This run uses the IHP SG13G2 PDK with a modified .lib file. The gates' delay, capacitance and power values were changed, so the results differ from those of the original IHP SG13G2. The other PDK files (.lef, .gds, wire RC) are unchanged.

### src/rtl/calc_pkg.sv
// Shared constants, FSM state type and digit helper for the calculator display path.
package calc_pkg;

  localparam int BIN_W          = 32;
  localparam int DIGITS         = 6;
  localparam int SCRATCH_DIGITS = 10;

  typedef enum logic {
    IDLE,
    SHIFT
  } state_t;

  // Double-dabble correction: a digit of 5 or more would overflow past 9 on the next doubling.
  function automatic logic [3:0] add3_if_ge5(input logic [3:0] d);
    return (d >= 4'd5) ? (d + 4'd3) : d;
  endfunction

endpackage

### src/rtl/bin_to_bcd_if.sv
// Request/result bundle between the arithmetic unit and the binary-to-BCD decoder.
interface bin_to_bcd_if
  import calc_pkg::*;
();

  logic                start;
  logic [BIN_W-1:0]    bin;
  logic                busy;
  logic                done;
  logic [4*DIGITS-1:0] bcd;
  logic                neg;
  logic                ovf;
  logic [DIGITS-1:0]   blank;

  modport master (
    output start, bin,
    input  busy, done, bcd, neg, ovf, blank
  );

  modport slave (
    input  start, bin,
    output busy, done, bcd, neg, ovf, blank
  );

endinterface

### src/rtl/bcd_digit_adjust.sv
// One scratch digit of the shift-and-add-3 converter: adds 3 when the digit is 5 or more.
module bcd_digit_adjust
  import calc_pkg::*;
(
  input  logic [3:0] din,
  output logic [3:0] dout
);

  assign dout = add3_if_ge5(din);

endmodule

### src/rtl/bin_to_bcd.sv
// Iterative 32-bit two's-complement to sign + six BCD digits converter, one bit per clock.
module bin_to_bcd
  import calc_pkg::*;
(
  input  logic         clk,
  input  logic         reset,
  bin_to_bcd_if.slave  bus
);

  localparam int CNT_W = $clog2(BIN_W);
  localparam int SW    = 4 * SCRATCH_DIGITS;
  localparam logic [DIGITS-1:0] BLANK_RST = {{(DIGITS-1){1'b1}}, 1'b0};

  state_t              state, state_nxt;
  logic [BIN_W-1:0]    mag;
  logic [SW-1:0]       scratch, adj, scratch_nxt;
  logic [CNT_W-1:0]    cnt;
  logic                sign;
  logic                last;
  logic                ovf_nxt;
  logic                hz;
  logic [DIGITS-1:0]   blank_nxt;

  logic [4*DIGITS-1:0] bcd_q;
  logic                neg_q, ovf_q, done_q;
  logic [DIGITS-1:0]   blank_q;

  for (genvar i = 0; i < SCRATCH_DIGITS; i++) begin : g_adj
    bcd_digit_adjust u_adj (
      .din  (scratch[4*i +: 4]),
      .dout (adj[4*i +: 4])
    );
  end

  // The magnitude MSB shifts into the scratch LSB; a carry out of the top digit can only mean overflow.
  assign scratch_nxt = {adj[SW-2:0], mag[BIN_W-1]};
  assign last        = (cnt == CNT_W'(BIN_W - 1));
  assign ovf_nxt     = adj[SW-1] | (scratch_nxt[SW-1:4*DIGITS] != '0);

  // Digit i is a leading zero only if it and every more significant digit are zero.
  always_comb begin
    blank_nxt = '0;
    hz        = 1'b1;
    for (int i = DIGITS - 1; i >= 1; i--) begin
      hz           = hz & (scratch_nxt[4*i +: 4] == 4'd0);
      blank_nxt[i] = hz & ~ovf_nxt;
    end
  end

  always_comb begin
    state_nxt = state;
    case (state)
      IDLE:    if (bus.start) state_nxt = SHIFT;
      SHIFT:   if (last)      state_nxt = IDLE;
      default: state_nxt = IDLE;
    endcase
  end

  always_ff @(posedge clk or negedge reset) begin
    if (!reset) state <= IDLE;
    else        state <= state_nxt;
  end

  always_ff @(posedge clk or negedge reset) begin
    if (!reset) begin
      mag     <= '0;
      scratch <= '0;
      cnt     <= '0;
      sign    <= 1'b0;
      bcd_q   <= '0;
      neg_q   <= 1'b0;
      ovf_q   <= 1'b0;
      blank_q <= BLANK_RST;
      done_q  <= 1'b0;
    end else begin
      done_q <= 1'b0;
      case (state)
        IDLE: begin
          if (bus.start) begin
            sign    <= bus.bin[BIN_W-1];
            mag     <= bus.bin[BIN_W-1] ? (~bus.bin + BIN_W'(1)) : bus.bin;
            scratch <= '0;
            cnt     <= '0;
          end
        end
        SHIFT: begin
          scratch <= scratch_nxt;
          mag     <= {mag[BIN_W-2:0], 1'b0};
          cnt     <= cnt + CNT_W'(1);
          // Results are committed together from this cycle's shift so they never update piecemeal.
          if (last) begin
            bcd_q   <= scratch_nxt[4*DIGITS-1:0];
            ovf_q   <= ovf_nxt;
            neg_q   <= sign;
            blank_q <= blank_nxt;
            done_q  <= 1'b1;
          end
        end
        default: ;
      endcase
    end
  end

  assign bus.busy  = (state == SHIFT);
  assign bus.done  = done_q;
  assign bus.bcd   = bcd_q;
  assign bus.neg   = neg_q;
  assign bus.ovf   = ovf_q;
  assign bus.blank = blank_q;

endmodule

### src/flat_wrapper.sv
// flat-port wrapper written by rule: the top's interface ports become plain ports
module bin_to_bcd_flat import calc_pkg::*;
  (clk, reset, bus_start, bus_bin, bus_busy, bus_done, bus_bcd, bus_neg, bus_ovf, bus_blank);
  bin_to_bcd_if bus_i ();
  input  logic clk;
  input  logic reset;
  input wire logic [$bits(bus_i.start)-1:0] bus_start;
  input wire logic [$bits(bus_i.bin)-1:0] bus_bin;
  output wire logic [$bits(bus_i.busy)-1:0] bus_busy;
  output wire logic [$bits(bus_i.done)-1:0] bus_done;
  output wire logic [$bits(bus_i.bcd)-1:0] bus_bcd;
  output wire logic [$bits(bus_i.neg)-1:0] bus_neg;
  output wire logic [$bits(bus_i.ovf)-1:0] bus_ovf;
  output wire logic [$bits(bus_i.blank)-1:0] bus_blank;
  assign bus_i.start = bus_start;
  assign bus_i.bin = bus_bin;
  assign bus_busy = bus_i.busy;
  assign bus_done = bus_i.done;
  assign bus_bcd = bus_i.bcd;
  assign bus_neg = bus_i.neg;
  assign bus_ovf = bus_i.ovf;
  assign bus_blank = bus_i.blank;
  bin_to_bcd u_core (.clk(clk), .reset(reset), .bus(bus_i));
endmodule
### config.mk
export PLATFORM = ihp-sg13g2
export DESIGN_NAME = bin_to_bcd_flat
export DESIGN_NICKNAME = d
export VERILOG_FILES = /design/src/rtl/calc_pkg.sv /design/src/rtl/bin_to_bcd_if.sv /design/src/rtl/bcd_digit_adjust.sv /design/src/rtl/bin_to_bcd.sv /design/src/flat_wrapper.sv
export SDC_FILE = /design/constraint.sdc
export NUM_CORES = 1
export LEC_CHECK = 0
export BUFFER_PORTS_ARGS = -buffer_cell sg13g2_buf_2
export CAP_MARGIN = 30
export CELL_PAD_IN_SITES_DETAIL_PLACEMENT = 2
export CELL_PAD_IN_SITES_GLOBAL_PLACEMENT = 2
export CORE_MARGIN = 20
export CORE_UTILIZATION = 44
export CTS_BUF_LIST = sg13g2_buf_4 sg13g2_buf_8
export CTS_CLUSTER_DIAMETER = 100
export CTS_CLUSTER_SIZE = 6
export DETAILED_ROUTE_END_ITERATION = 7
export GPL_TIMING_DRIVEN = 0
export LIB_FILES = /design/modified/sg13g2_stdcell_typ_1p20V_25C.lib
export PLACE_DENSITY_LB_ADDON = 0.05
export SLEW_MARGIN = 0
export SYNTH_ARGS = -nofsm -noshare
export SYNTH_HDL_FRONTEND = slang
export SYNTH_HIERARCHICAL = 1
export SYNTH_SLANG_ARGS = --single-unit
### constraint.sdc
create_clock -name clk -period 5.5 [get_ports clk]
set_input_delay 1.1 -clock clk [delete_from_list [all_inputs] [get_ports clk]]
set_output_delay 1.1 -clock clk [all_outputs]
set_load 0.005 [all_outputs]
### ihp-sg13g2_excerpts/config.mk
# Excerpt of ihp-sg13g2/config.mk
# A value set with ?= is a default, which the design's own settings replace.
export DONT_USE_CELLS += \
sg13g2_lgcp_1 \
sg13g2_sighold \
sg13g2_slgcp_1 \
sg13g2_dfrbp_2
export IO_PLACER_V ?= Metal2
export IO_PLACER_H ?= Metal3
export MIN_ROUTING_LAYER    ?= Metal2
export MAX_ROUTING_LAYER    ?= Metal5
### ihp-sg13g2_excerpts/tech.lef
# Excerpt of ihp-sg13g2/lef/sg13g2_tech.lef
LAYER Metal1
  TYPE ROUTING ;
  DIRECTION HORIZONTAL ;
  PITCH 0.42 ;
  WIDTH 0.16 ;
END Metal1
LAYER Metal2
  TYPE ROUTING ;
  DIRECTION VERTICAL ;
  PITCH 0.48 ;
  WIDTH 0.20 ;
END Metal2
LAYER Metal3
  TYPE ROUTING ;
  DIRECTION HORIZONTAL ;
  PITCH 0.42 ;
  WIDTH 0.20 ;
END Metal3
LAYER Metal4
  TYPE ROUTING ;
  DIRECTION VERTICAL ;
  PITCH 0.48 ;
  WIDTH 0.20 ;
END Metal4
LAYER Metal5
  TYPE ROUTING ;
  DIRECTION HORIZONTAL ;
  PITCH 0.42 ;
  WIDTH 0.20 ;
END Metal5
# Excerpt of ihp-sg13g2/lef/sg13g2_stdcell.lef
SITE CoreSite
  CLASS CORE ;
  SIZE 0.48 BY 3.78 ;
END CoreSite
### ihp-sg13g2_excerpts/setRC.tcl
# Excerpt of ihp-sg13g2/setRC.tcl
# kohm/um and pF/um, for estimates until the routed wires are extracted.
set_layer_rc -layer Metal2 -resistance 2.53519E-03 -capacitance 1.69121E-04
set_layer_rc -layer Metal3 -resistance 1.54329E-03 -capacitance 1.82832E-04
set_layer_rc -layer Metal4 -resistance 6.31424E-04 -capacitance 1.66454E-04
set_layer_rc -layer Metal5 -resistance 6.84051E-04 -capacitance 8.57431E-05
set_wire_rc -signal -resistance 2.07259E-03 -capacitance 1.73072E-04
set_wire_rc -clock -resistance 2.48603E-03 -capacitance 1.44812E-04
### ihp-sg13g2_excerpts/modified/cells.lib
/* modified .lib (not the original values) */
/* An excerpt, not the whole library; the values are the modified ones that the flow read. It holds,
   for a selection of cell families, the type with the most total area after synthesis. Some cells
   of the worst setup path after layout are included. Some of that path's arcs have their delay
   table, with only the index points near the path's slews and loads. Further tables are examples,
   with their first few index points only. Other cells, attributes and tables are omitted. */
/* /design/modified/sg13g2_stdcell_typ_1p20V_25C.lib (modified) */
library (sg13g2_stdcell_typ_1p20V_25C) {
  delay_model : table_lookup;
  capacitive_load_unit (1,pf);
  leakage_power_unit : "1pW";
  time_unit : "1ns";
  voltage_unit : "1V";
  nom_voltage : 1.2;
  power_lut_template (POWER_7x7ds1) {
    variable_1 : input_transition_time;
    variable_2 : total_output_net_capacitance;
  }
  lu_table_template (TIMING_DELAY_7x7ds1) {
    variable_1 : input_net_transition;
    variable_2 : total_output_net_capacitance;
  }
  power_lut_template (passive_POWER_7x1ds1) {
    variable_1 : input_transition_time;
  }
  cell (sg13g2_a22oi_1) {
    area : 10.8486;
    cell_leakage_power : 108.315;
    pin (Y) {
      direction : "output";
      function : "!((A1*A2)+(B1*B2))";
      max_capacitance : 0.3;
      timing () {
        related_pin : "A1";
        timing_sense : negative_unate;
        timing_type : combinational;
        cell_rise (TIMING_DELAY_7x7ds1) {
          index_1 ("0.0186, 0.0966");
          index_2 ("0.001, 0.0234, 0.039");
          values ( \
            "0.091928, 0.315435, 0.46876", \
            "0.139448, 0.372055, 0.526014" \
          );
        }
      }
      internal_power () {
        related_pin : "B2";
        rise_power (POWER_7x7ds1) {
          index_1 ("0.0186, 0.0966");
          index_2 ("0.001, 0.0234");
          values ( \
            "0.00177469, 0.00194227", \
            "0.00159308, 0.0017872" \
          );
        }
      }
    }
    pin (A1) {
      direction : "input";
      capacitance : 0.00263807;
    }
    pin (A2) {
      direction : "input";
      capacitance : 0.00263134;
    }
    pin (B1) {
      direction : "input";
      capacitance : 0.00258219;
    }
    pin (B2) {
      direction : "input";
      capacitance : 0.00256308;
    }
  }
  cell (sg13g2_and3_1) {
    area : 12.7008;
    cell_leakage_power : 121.729;
    pin (X) {
      direction : "output";
      function : "(A*B*C)";
      max_capacitance : 0.3;
      timing () {
        related_pin : "A";
        timing_sense : positive_unate;
        timing_type : combinational;
        cell_rise (TIMING_DELAY_7x7ds1) {
          index_1 ("0.0186, 0.0966, 0.174");
          index_2 ("0.001, 0.0234");
          values ( \
            "0.136649, 0.251572", \
            "0.184984, 0.300683", \
            "0.22017, 0.338203" \
          );
        }
      }
    }
    pin (A) {
      direction : "input";
      capacitance : 0.00197786;
    }
    pin (B) {
      direction : "input";
      capacitance : 0.00196124;
    }
    pin (C) {
      direction : "input";
      capacitance : 0.00196753;
    }
  }
  cell (sg13g2_buf_1) {
    area : 7.2576;
    cell_leakage_power : 63.9839;
    pin (X) {
      direction : "output";
      function : "A";
      max_capacitance : 0.3;
      timing () {
        related_pin : "A";
        timing_sense : positive_unate;
        timing_type : combinational;
        cell_rise (TIMING_DELAY_7x7ds1) {
          index_1 ("0.0186, 0.0966, 0.174");
          index_2 ("0.039, 0.0648");
          values ( \
            "0.227214, 0.330071", \
            "0.275811, 0.378507", \
            "0.30651, 0.409379" \
          );
        }
      }
    }
    pin (A) {
      direction : "input";
      capacitance : 0.00237656;
    }
  }
  cell (sg13g2_buf_2) {
    area : 9.072;
    pin (X) {
      direction : "output";
      function : "A";
      max_capacitance : 0.6;
      timing () {
        related_pin : "A";
        timing_sense : positive_unate;
        timing_type : combinational;
        cell_rise (TIMING_DELAY_7x7ds1) {
          index_1 ("0.174, 0.3294");
          index_2 ("0.001, 0.0468");
          values ( \
            "0.168358, 0.272313", \
            "0.218493, 0.328495" \
          );
        }
      }
    }
    pin (A) {
      direction : "input";
      capacitance : 0.00275022;
    }
  }
  cell (sg13g2_dfrbpq_1) {
    area : 48.9888;
    cell_leakage_power : 556.462;
    pin (Q) {
      direction : "output";
      function : "IQ";
      max_capacitance : 0.3;
      timing () {
        related_pin : "CLK";
        timing_sense : non_unate;
        timing_type : rising_edge;
        cell_rise (TIMING_DELAY_7x7ds1) {
          index_1 ("0.0186, 0.0966");
          index_2 ("0.001, 0.0234");
          values ( \
            "0.225089, 0.319041", \
            "0.279192, 0.373971" \
          );
        }
      }
    }
    pin (CLK) {
      direction : "input";
      capacitance : 0.00216035;
      internal_power () {
        rise_power (passive_POWER_7x1ds1) {
          index_1 ("0.0186, 0.0966, 0.174");
          values ( \
            "0.0104945, 0.0101275, 0.0101526" \
          );
        }
      }
    }
    pin (D) {
      direction : "input";
      capacitance : 0.0011073;
    }
    pin (RESET_B) {
      direction : "input";
      capacitance : 0.00396759;
    }
    ff (IQ,IQN) {
      clear : "RESET_B'";
      clocked_on : "CLK";
      next_state : "D";
    }
  }
  cell (sg13g2_inv_1) {
    area : 5.4432;
    cell_leakage_power : 35.2818;
    pin (Y) {
      direction : "output";
      function : "!(A)";
      max_capacitance : 0.3;
      timing () {
        related_pin : "A";
        timing_sense : negative_unate;
        timing_type : combinational;
        cell_fall (TIMING_DELAY_7x7ds1) {
          index_1 ("0.174, 0.3294, 0.6408");
          index_2 ("0.001, 0.0234");
          values ( \
            "0.0801468, 0.241513", \
            "0.101709, 0.322516", \
            "0.13128, 0.442166" \
          );
        }
      }
    }
    pin (A) {
      direction : "input";
      capacitance : 0.00260938;
    }
  }
  cell (sg13g2_mux2_1) {
    area : 18.144;
    cell_leakage_power : 162.584;
    pin (X) {
      direction : "output";
      function : "(!S*A0)+(S*A1)";
      max_capacitance : 0.3;
      timing () {
        related_pin : "A0";
        timing_sense : positive_unate;
        timing_type : combinational;
        cell_rise (TIMING_DELAY_7x7ds1) {
          index_1 ("0.0186, 0.0966");
          index_2 ("0.001, 0.0234, 0.039");
          values ( \
            "0.104979, 0.198819, 0.257803", \
            "0.152169, 0.246451, 0.305563" \
          );
        }
      }
      internal_power () {
        related_pin : "S";
        rise_power (POWER_7x7ds1) {
          index_1 ("0.0186, 0.0966, 0.174");
          index_2 ("0.001, 0.0234");
          values ( \
            "0.00508299, 0.00529613", \
            "0.00503184, 0.00523417", \
            "0.00501437, 0.00517705" \
          );
        }
      }
    }
    pin (A0) {
      direction : "input";
      capacitance : 0.00283616;
    }
    pin (A1) {
      direction : "input";
      capacitance : 0.0029423;
    }
    pin (S) {
      direction : "input";
      capacitance : 0.00515132;
    }
  }
  cell (sg13g2_nand3_1) {
    area : 9.072;
    cell_leakage_power : 53.1827;
    pin (Y) {
      direction : "output";
      function : "!(A*B*C)";
      max_capacitance : 0.3;
      timing () {
        related_pin : "B";
        timing_sense : negative_unate;
        timing_type : combinational;
        cell_rise (TIMING_DELAY_7x7ds1) {
          index_1 ("0.0186, 0.0966, 0.174");
          index_2 ("0.001, 0.0234, 0.039");
          values ( \
            "0.040466, 0.127541, 0.186898", \
            "0.0781544, 0.1869, 0.24786", \
            "0.0988185, 0.234825, 0.302174" \
          );
        }
      }
    }
    pin (A) {
      direction : "input";
      capacitance : 0.00221742;
    }
    pin (B) {
      direction : "input";
      capacitance : 0.00231731;
    }
    pin (C) {
      direction : "input";
      capacitance : 0.00229396;
    }
  }
  cell (sg13g2_nand4_1) {
    area : 10.8864;
    pin (Y) {
      direction : "output";
      function : "!(A*B*C*D)";
      max_capacitance : 0.3;
      timing () {
        related_pin : "C";
        timing_sense : negative_unate;
        timing_type : combinational;
        cell_fall (TIMING_DELAY_7x7ds1) {
          index_1 ("0.0966, 0.174, 0.3294");
          index_2 ("0.001, 0.0234");
          values ( \
            "0.143631, 0.39333", \
            "0.168185, 0.429043", \
            "0.204455, 0.493188" \
          );
        }
      }
    }
    pin (A) {
      direction : "input";
      capacitance : 0.00221069;
    }
    pin (B) {
      direction : "input";
      capacitance : 0.00231796;
    }
    pin (C) {
      direction : "input";
      capacitance : 0.00233238;
    }
    pin (D) {
      direction : "input";
      capacitance : 0.00230949;
    }
  }
  cell (sg13g2_nor2_1) {
    area : 7.2576;
    cell_leakage_power : 70.485;
    pin (Y) {
      direction : "output";
      function : "!(A+B)";
      max_capacitance : 0.3;
      timing () {
        related_pin : "B";
        timing_sense : negative_unate;
        timing_type : combinational;
        cell_rise (TIMING_DELAY_7x7ds1) {
          index_1 ("0.0186, 0.0966, 0.174");
          index_2 ("0.001, 0.0234, 0.039");
          values ( \
            "0.0361526, 0.171242, 0.263137", \
            "0.0594847, 0.207252, 0.299249", \
            "0.0720877, 0.241178, 0.334488" \
          );
        }
      }
    }
    pin (A) {
      direction : "input";
      capacitance : 0.00261498;
    }
    pin (B) {
      direction : "input";
      capacitance : 0.00251039;
    }
  }
  cell (sg13g2_o21ai_1) {
    area : 9.072;
    cell_leakage_power : 130.439;
    pin (Y) {
      direction : "output";
      function : "!((A1+A2)*B1)";
      max_capacitance : 0.3;
      timing () {
        related_pin : "A1";
        timing_sense : negative_unate;
        timing_type : combinational;
        cell_rise (TIMING_DELAY_7x7ds1) {
          index_1 ("0.0186, 0.0966, 0.174");
          index_2 ("0.001, 0.0234, 0.039");
          values ( \
            "0.115636, 0.386875, 0.572602", \
            "0.164953, 0.442935, 0.629153", \
            "0.197019, 0.490913, 0.677812" \
          );
        }
      }
    }
    pin (A1) {
      direction : "input";
      capacitance : 0.00323669;
    }
    pin (A2) {
      direction : "input";
      capacitance : 0.00320698;
    }
    pin (B1) {
      direction : "input";
      capacitance : 0.00308124;
    }
  }
  cell (sg13g2_or2_1) {
    area : 9.072;
    cell_leakage_power : 102.257;
    pin (X) {
      direction : "output";
      function : "(A+B)";
      max_capacitance : 0.3;
      timing () {
        related_pin : "A";
        timing_sense : positive_unate;
        timing_type : combinational;
        cell_rise (TIMING_DELAY_7x7ds1) {
          index_1 ("0.0186, 0.0966");
          index_2 ("0.001, 0.0234");
          values ( \
            "0.0552394, 0.119894", \
            "0.0916598, 0.156827" \
          );
        }
      }
    }
    pin (A) {
      direction : "input";
      capacitance : 0.00202437;
    }
    pin (B) {
      direction : "input";
      capacitance : 0.00188364;
    }
  }
  cell (sg13g2_tielo) {
    area : 7.2576;
    cell_leakage_power : 46.2784;
    pin (L_LO) {
      direction : "output";
      function : "0";
    }
  }
  cell (sg13g2_xnor2_1) {
    area : 14.5152;
    cell_leakage_power : 186.976;
    pin (Y) {
      direction : "output";
      function : "!(A^B)";
      max_capacitance : 0.3;
      timing () {
        related_pin : "A";
        timing_sense : non_unate;
        timing_type : combinational;
        cell_rise (TIMING_DELAY_7x7ds1) {
          index_1 ("0.0186, 0.0966");
          index_2 ("0.001, 0.0234, 0.039");
          values ( \
            "0.0745227, 0.255389, 0.378595", \
            "0.112255, 0.299459, 0.423164" \
          );
        }
      }
    }
    pin (A) {
      direction : "input";
      capacitance : 0.00511583;
    }
    pin (B) {
      direction : "input";
      capacitance : 0.00463036;
    }
  }
}
# results with the modified .lib
# Cells and area after synthesis, for the excerpt's cell types

Cells by type:

| cell             | number | total area (µm²) |
|---|---|---|
| dfrbpq_1         | 111    | 5437.8 |
| mux2_1           | 54     | 979.8 |
| a22oi_1          | 67     | 726.9 |
| inv_1            | 69     | 375.6 |
| o21ai_1          | 41     | 372.0 |
| nor2_1           | 49     | 355.6 |
| xnor2_1          | 17     | 246.8 |
| nand3_1          | 24     | 217.7 |
| buf_1            | 26     | 188.7 |
| or2_1            | 14     | 127.0 |
| nand4_1          | 10     | 108.9 |
| and3_1           | 8      | 101.6 |
| buf_2            | 10     | 90.7 |
| tielo            | 1      | 7.3 |
| other types (21) | 185    | 2004.9 |
| all cells        | 686    | 11341.1 |

# Slew, load and delay along the final worst setup path

Extracted parasitics: loads include the wires, and delays are computed at the effective capacitance, not at the whole load.

Kind: input -> register
Arrival at the input port: 1.1000 ns

Arc by arc:

| cell    | arc    | edges        | wire delay to the input (ns) | input transition (ns) | fanout | load capacitance (pF) | arc delay (ns) | output arrival (ns) |
|---|---|---|---|---|---|---|---|---|
| buf_4   | A -> X | rise -> rise | 0.0001                       | 0.0001                | 3      | 0.0209                | 0.1102         | 1.2103 |
| buf_1   | A -> X | rise -> rise | 0.0001                       | 0.0516                | 8      | 0.0436                | 0.2657         | 1.4761 |
| inv_1   | A -> Y | rise -> fall | 0.0006                       | 0.2610                | 3      | 0.0102                | 0.1724         | 1.6492 |
| nor2_1  | B -> Y | fall -> rise | 0.0001                       | 0.1268                | 4      | 0.0242                | 0.2251         | 1.8744 |
| buf_2   | A -> X | rise -> rise | 0.0005                       | 0.2206                | 3      | 0.0164                | 0.2189         | 2.0938 |
| buf_1   | A -> X | rise -> rise | 0.0001                       | 0.0720                | 8      | 0.0414                | 0.2697         | 2.3636 |
| buf_2   | A -> X | rise -> rise | 0.0002                       | 0.2480                | 3      | 0.0160                | 0.2272         | 2.5911 |
| buf_1   | A -> X | rise -> rise | 0.0000                       | 0.0724                | 8      | 0.0464                | 0.2900         | 2.8812 |
| nand4_1 | C -> Y | rise -> fall | 0.0002                       | 0.2770                | 1      | 0.0061                | 0.2561         | 3.1375 |
| nand3_1 | B -> Y | fall -> rise | 0.0001                       | 0.1678                | 1      | 0.0032                | 0.1104         | 3.2479 |

Data arrival time: 3.2479 ns
Required time: 5.6659 ns
Slack: 2.4180 ns

# results with the modified .lib
==> impl_metrics.tcl <==
set metrics [dict create \
    core_um2 24850 \
    die_w_um 200.6 \
    num_antenna_cells 0 \
    firstDrtPassIters 4 \
    drv_fanout 1 \
    syn-cell-area_um2 11340 \
    taps 0 \
    rsz0062_at_grt "no" \
    hold_buffers 0 \
    antenna_found_initial 0 \
    power.density_nw_per_um2 219.1 \
    ys_top_cells_by_count "dfrbpq_1, inv_1, a22oi_1" \
    clk_transition_reported_paths_ps 50 \
    clockRootBuffer "buf_8" \
    antenna_left 0 \
    hold_viol 0 \
    ys_ff_latch 111 \
    dieHeight_um 200.6 \
    tns_ps 0 \
    route.vias.total 5541 \
    timing.max_cap.violations 0 \
    crit_fanout 8 \
    grt_pass1_vias 6012 \
    worstMarginPinSlew_ps 494.1 \
    critPathArrivalTime_ps 3250 \
    max-vdd-ir-drop_v 0.003429 \
    clk_latency_ps 350 \
    initial_core_util_pct 45.66 \
    fmax_ghz 0.3245 \
    nets 858 \
    p_leak_uw 0.6465 \
    synth_most_common_cell "dfrbpq_1" \
    hold_class "flip-flop to flip-flop" \
    cts-htree-levels 4 \
    slew_headroom_pct 80.30 \
    finalMaxSlewViolations 0 \
    syn_nets 721 \
    cts_resized 0 \
    gp_congestion 0.5205 \
    grt.total_usage_pct 9.125 \
    cts_buffers 17 \
    area_delta_synth_final_pct 12.17 \
    dp_hpwl_um 21440 \
    drt-wirelength-per-cell_um 32.68 \
    run_status "finished with violations" \
    synth_ff_type "dfrbpq_1" \
    grt_max_degree 17 \
    cts_setup_buffers 0 \
    fin_hold_ws_ps 412.4 \
    fin_crit_ps 3082 \
    route.detailed.drc 0 \
    end_kind "flip-flop" \
    start_kind "input port" \
    synth_top_area_share_pct 47.95 \
    crit_type "input port to flip-flop" \
    finalPower_uw 2788 \
    placed_area_um2 12320 \
    drt-initial-drc-count 205 \
    skew_ps 6.625 \
    yosysTopAreaCell "dfrbpq_1" \
    fin_crit_sh_pct 56.04 \
    hold_path_depth 2 \
    vias_per_cell 6.741 \
    num_rows 41 \
    overflow 0 \
    rr_worst_depth 9 \
    io_buffers 65 \
    dieArea_um2 40230 \
    avgSynthCellArea_um2 16.54 \
    cts_tree "done" \
    synth.area.top_cells "dfrbpq_1, mux2_1, a22oi_1" \
    clockBufferDepth 2 \
    seq_area_frac_synth_pct 47.95 \
    num_io_pins 69 \
    clock_sinks 111 \
    layout-drive-gt1-share_pct 12.90 \
    worstPathRequired_ps 5670 \
    syn_inst 686 \
    postLayoutCellArea_um2 12720 \
    grt_pass1_wl_um 42440 \
    yosysWarnings 14 \
    drt_wl_total_um 26870 \
    ys_types 35 \
    setup_viol 0 \
    violations "max-fanout violations" \
]
## state kept, by name (all words and copies together) (netlist names)
signal and count:
u_core/bus.blank 5, u_core/bus.neg 1, u_core/sign 1, u_core/bus.busy 1, u_core/bus.ovf 1, u_core/mag 32, u_core/bus.done 1, u_core/cnt 5
u_core/scratch 40, u_core/bus.bcd 24
## worst paths after layout
path                            slack [ps]                        endpoint                  startpoint
worst max register to register        2760  u_core/bus.bcd[22]$_DFFE_PN0P_   u_core/cnt[0]$_DFFE_PN0P_
worst min register to register         410      u_core/mag[26]$_DFFE_PN0P_  u_core/mag[25]$_DFFE_PN0P_
min in group asynchronous             1290  u_core/scratch[35]$_DFFE_PN0P_                       reset
max in group asynchronous             3120         u_core/sign$_DFFE_PN0P_                       reset
worst max-delay path                  2420      u_core/mag[23]$_DFFE_PN0P_                   bus_start
worst min-delay path                   410      u_core/mag[26]$_DFFE_PN0P_  u_core/mag[25]$_DFFE_PN0P_
## routing by layer
metal / GRT usage [%] / wire [um]
Metal5: 0 / 0
Metal4: 0.5333 / 856
Metal3: 13.36 / 10900
Metal2: 23.83 / 15110
## cells by family (layout without fill, tap and decap cells)
family          count (synthesis)  count (layout)  share of synthesized area [%]
compound gates                147             147                          13.50
xor+xnor                       28              28                          3.584
buf+inv                       112             248                          6.911
flops                         111             111                          47.95
mux                            54              54                          8.639
other cells                     1               1                        0.06399
simple gates                  233             233                          19.36
## worst max-delay path: stages
cell and delay [ps]:
buf_4 110, buf_1 270, inv_1 170, nor2_1 230, buf_2 220, buf_1 270
buf_2 230, buf_1 290, nand4_1 260, nand3_1 110
## layout make-up
class / count / area (um^2)
Buffer: 43 / 408.2
Clock buffer: 17 / 401.0
Clock inverter: 1 / 5.443
Fill cell: 1579 / 12120
Inverter: 69 / 375.6
Multi-Input combinational cell: 462 / 5115
Sequential cell: 111 / 5438
Tie cell: 1 / 7.258
Timing Repair Buffer: 118 / 974.3
## metrics by stage
step / setup WS (ps) / std cells / utilization (%)
after detailed placement: 2133 / 804 / 49.58
after floorplan: 3120 / 686 / -
after global routing: 2340 / 822 / 51.21
after CTS: 2516 / 822 / 51.21
final: 2418 / 822 / 51.21
after global placement: 2236 / 751 / 48.03
## placed cells by master, fill, tap and decap left out, drive strengths merged
cell    Yosys  routed
nand4      10      10
nor2       50      50
mux2       54      54
o21ai      41      41
nand2      24      24
a221oi      5       5
a22oi      67      67
or3         6       6
nor4       19      19
a21oi      20      20
nand2b     11      11
or2        14      14
or4         7       7
and3        8       8
tielo       1       1
xnor2      17      17
nor3       15      15
inv        69      70
dfrbpq    111     111
nand3      24      24
a21o       14      14
nand3b      4       4
and2        2       2
xor2       11      11
nor2b      37      37
and4        2       2
buf        43     178
## report_power, final
part / internal, uW / switching (uW)
combinational: 327 / 398
clock: 226 / 175
sequential: 1470 / 191
total: 2020 / 764
Note: power is estimated with default switching activity, not from simulation.
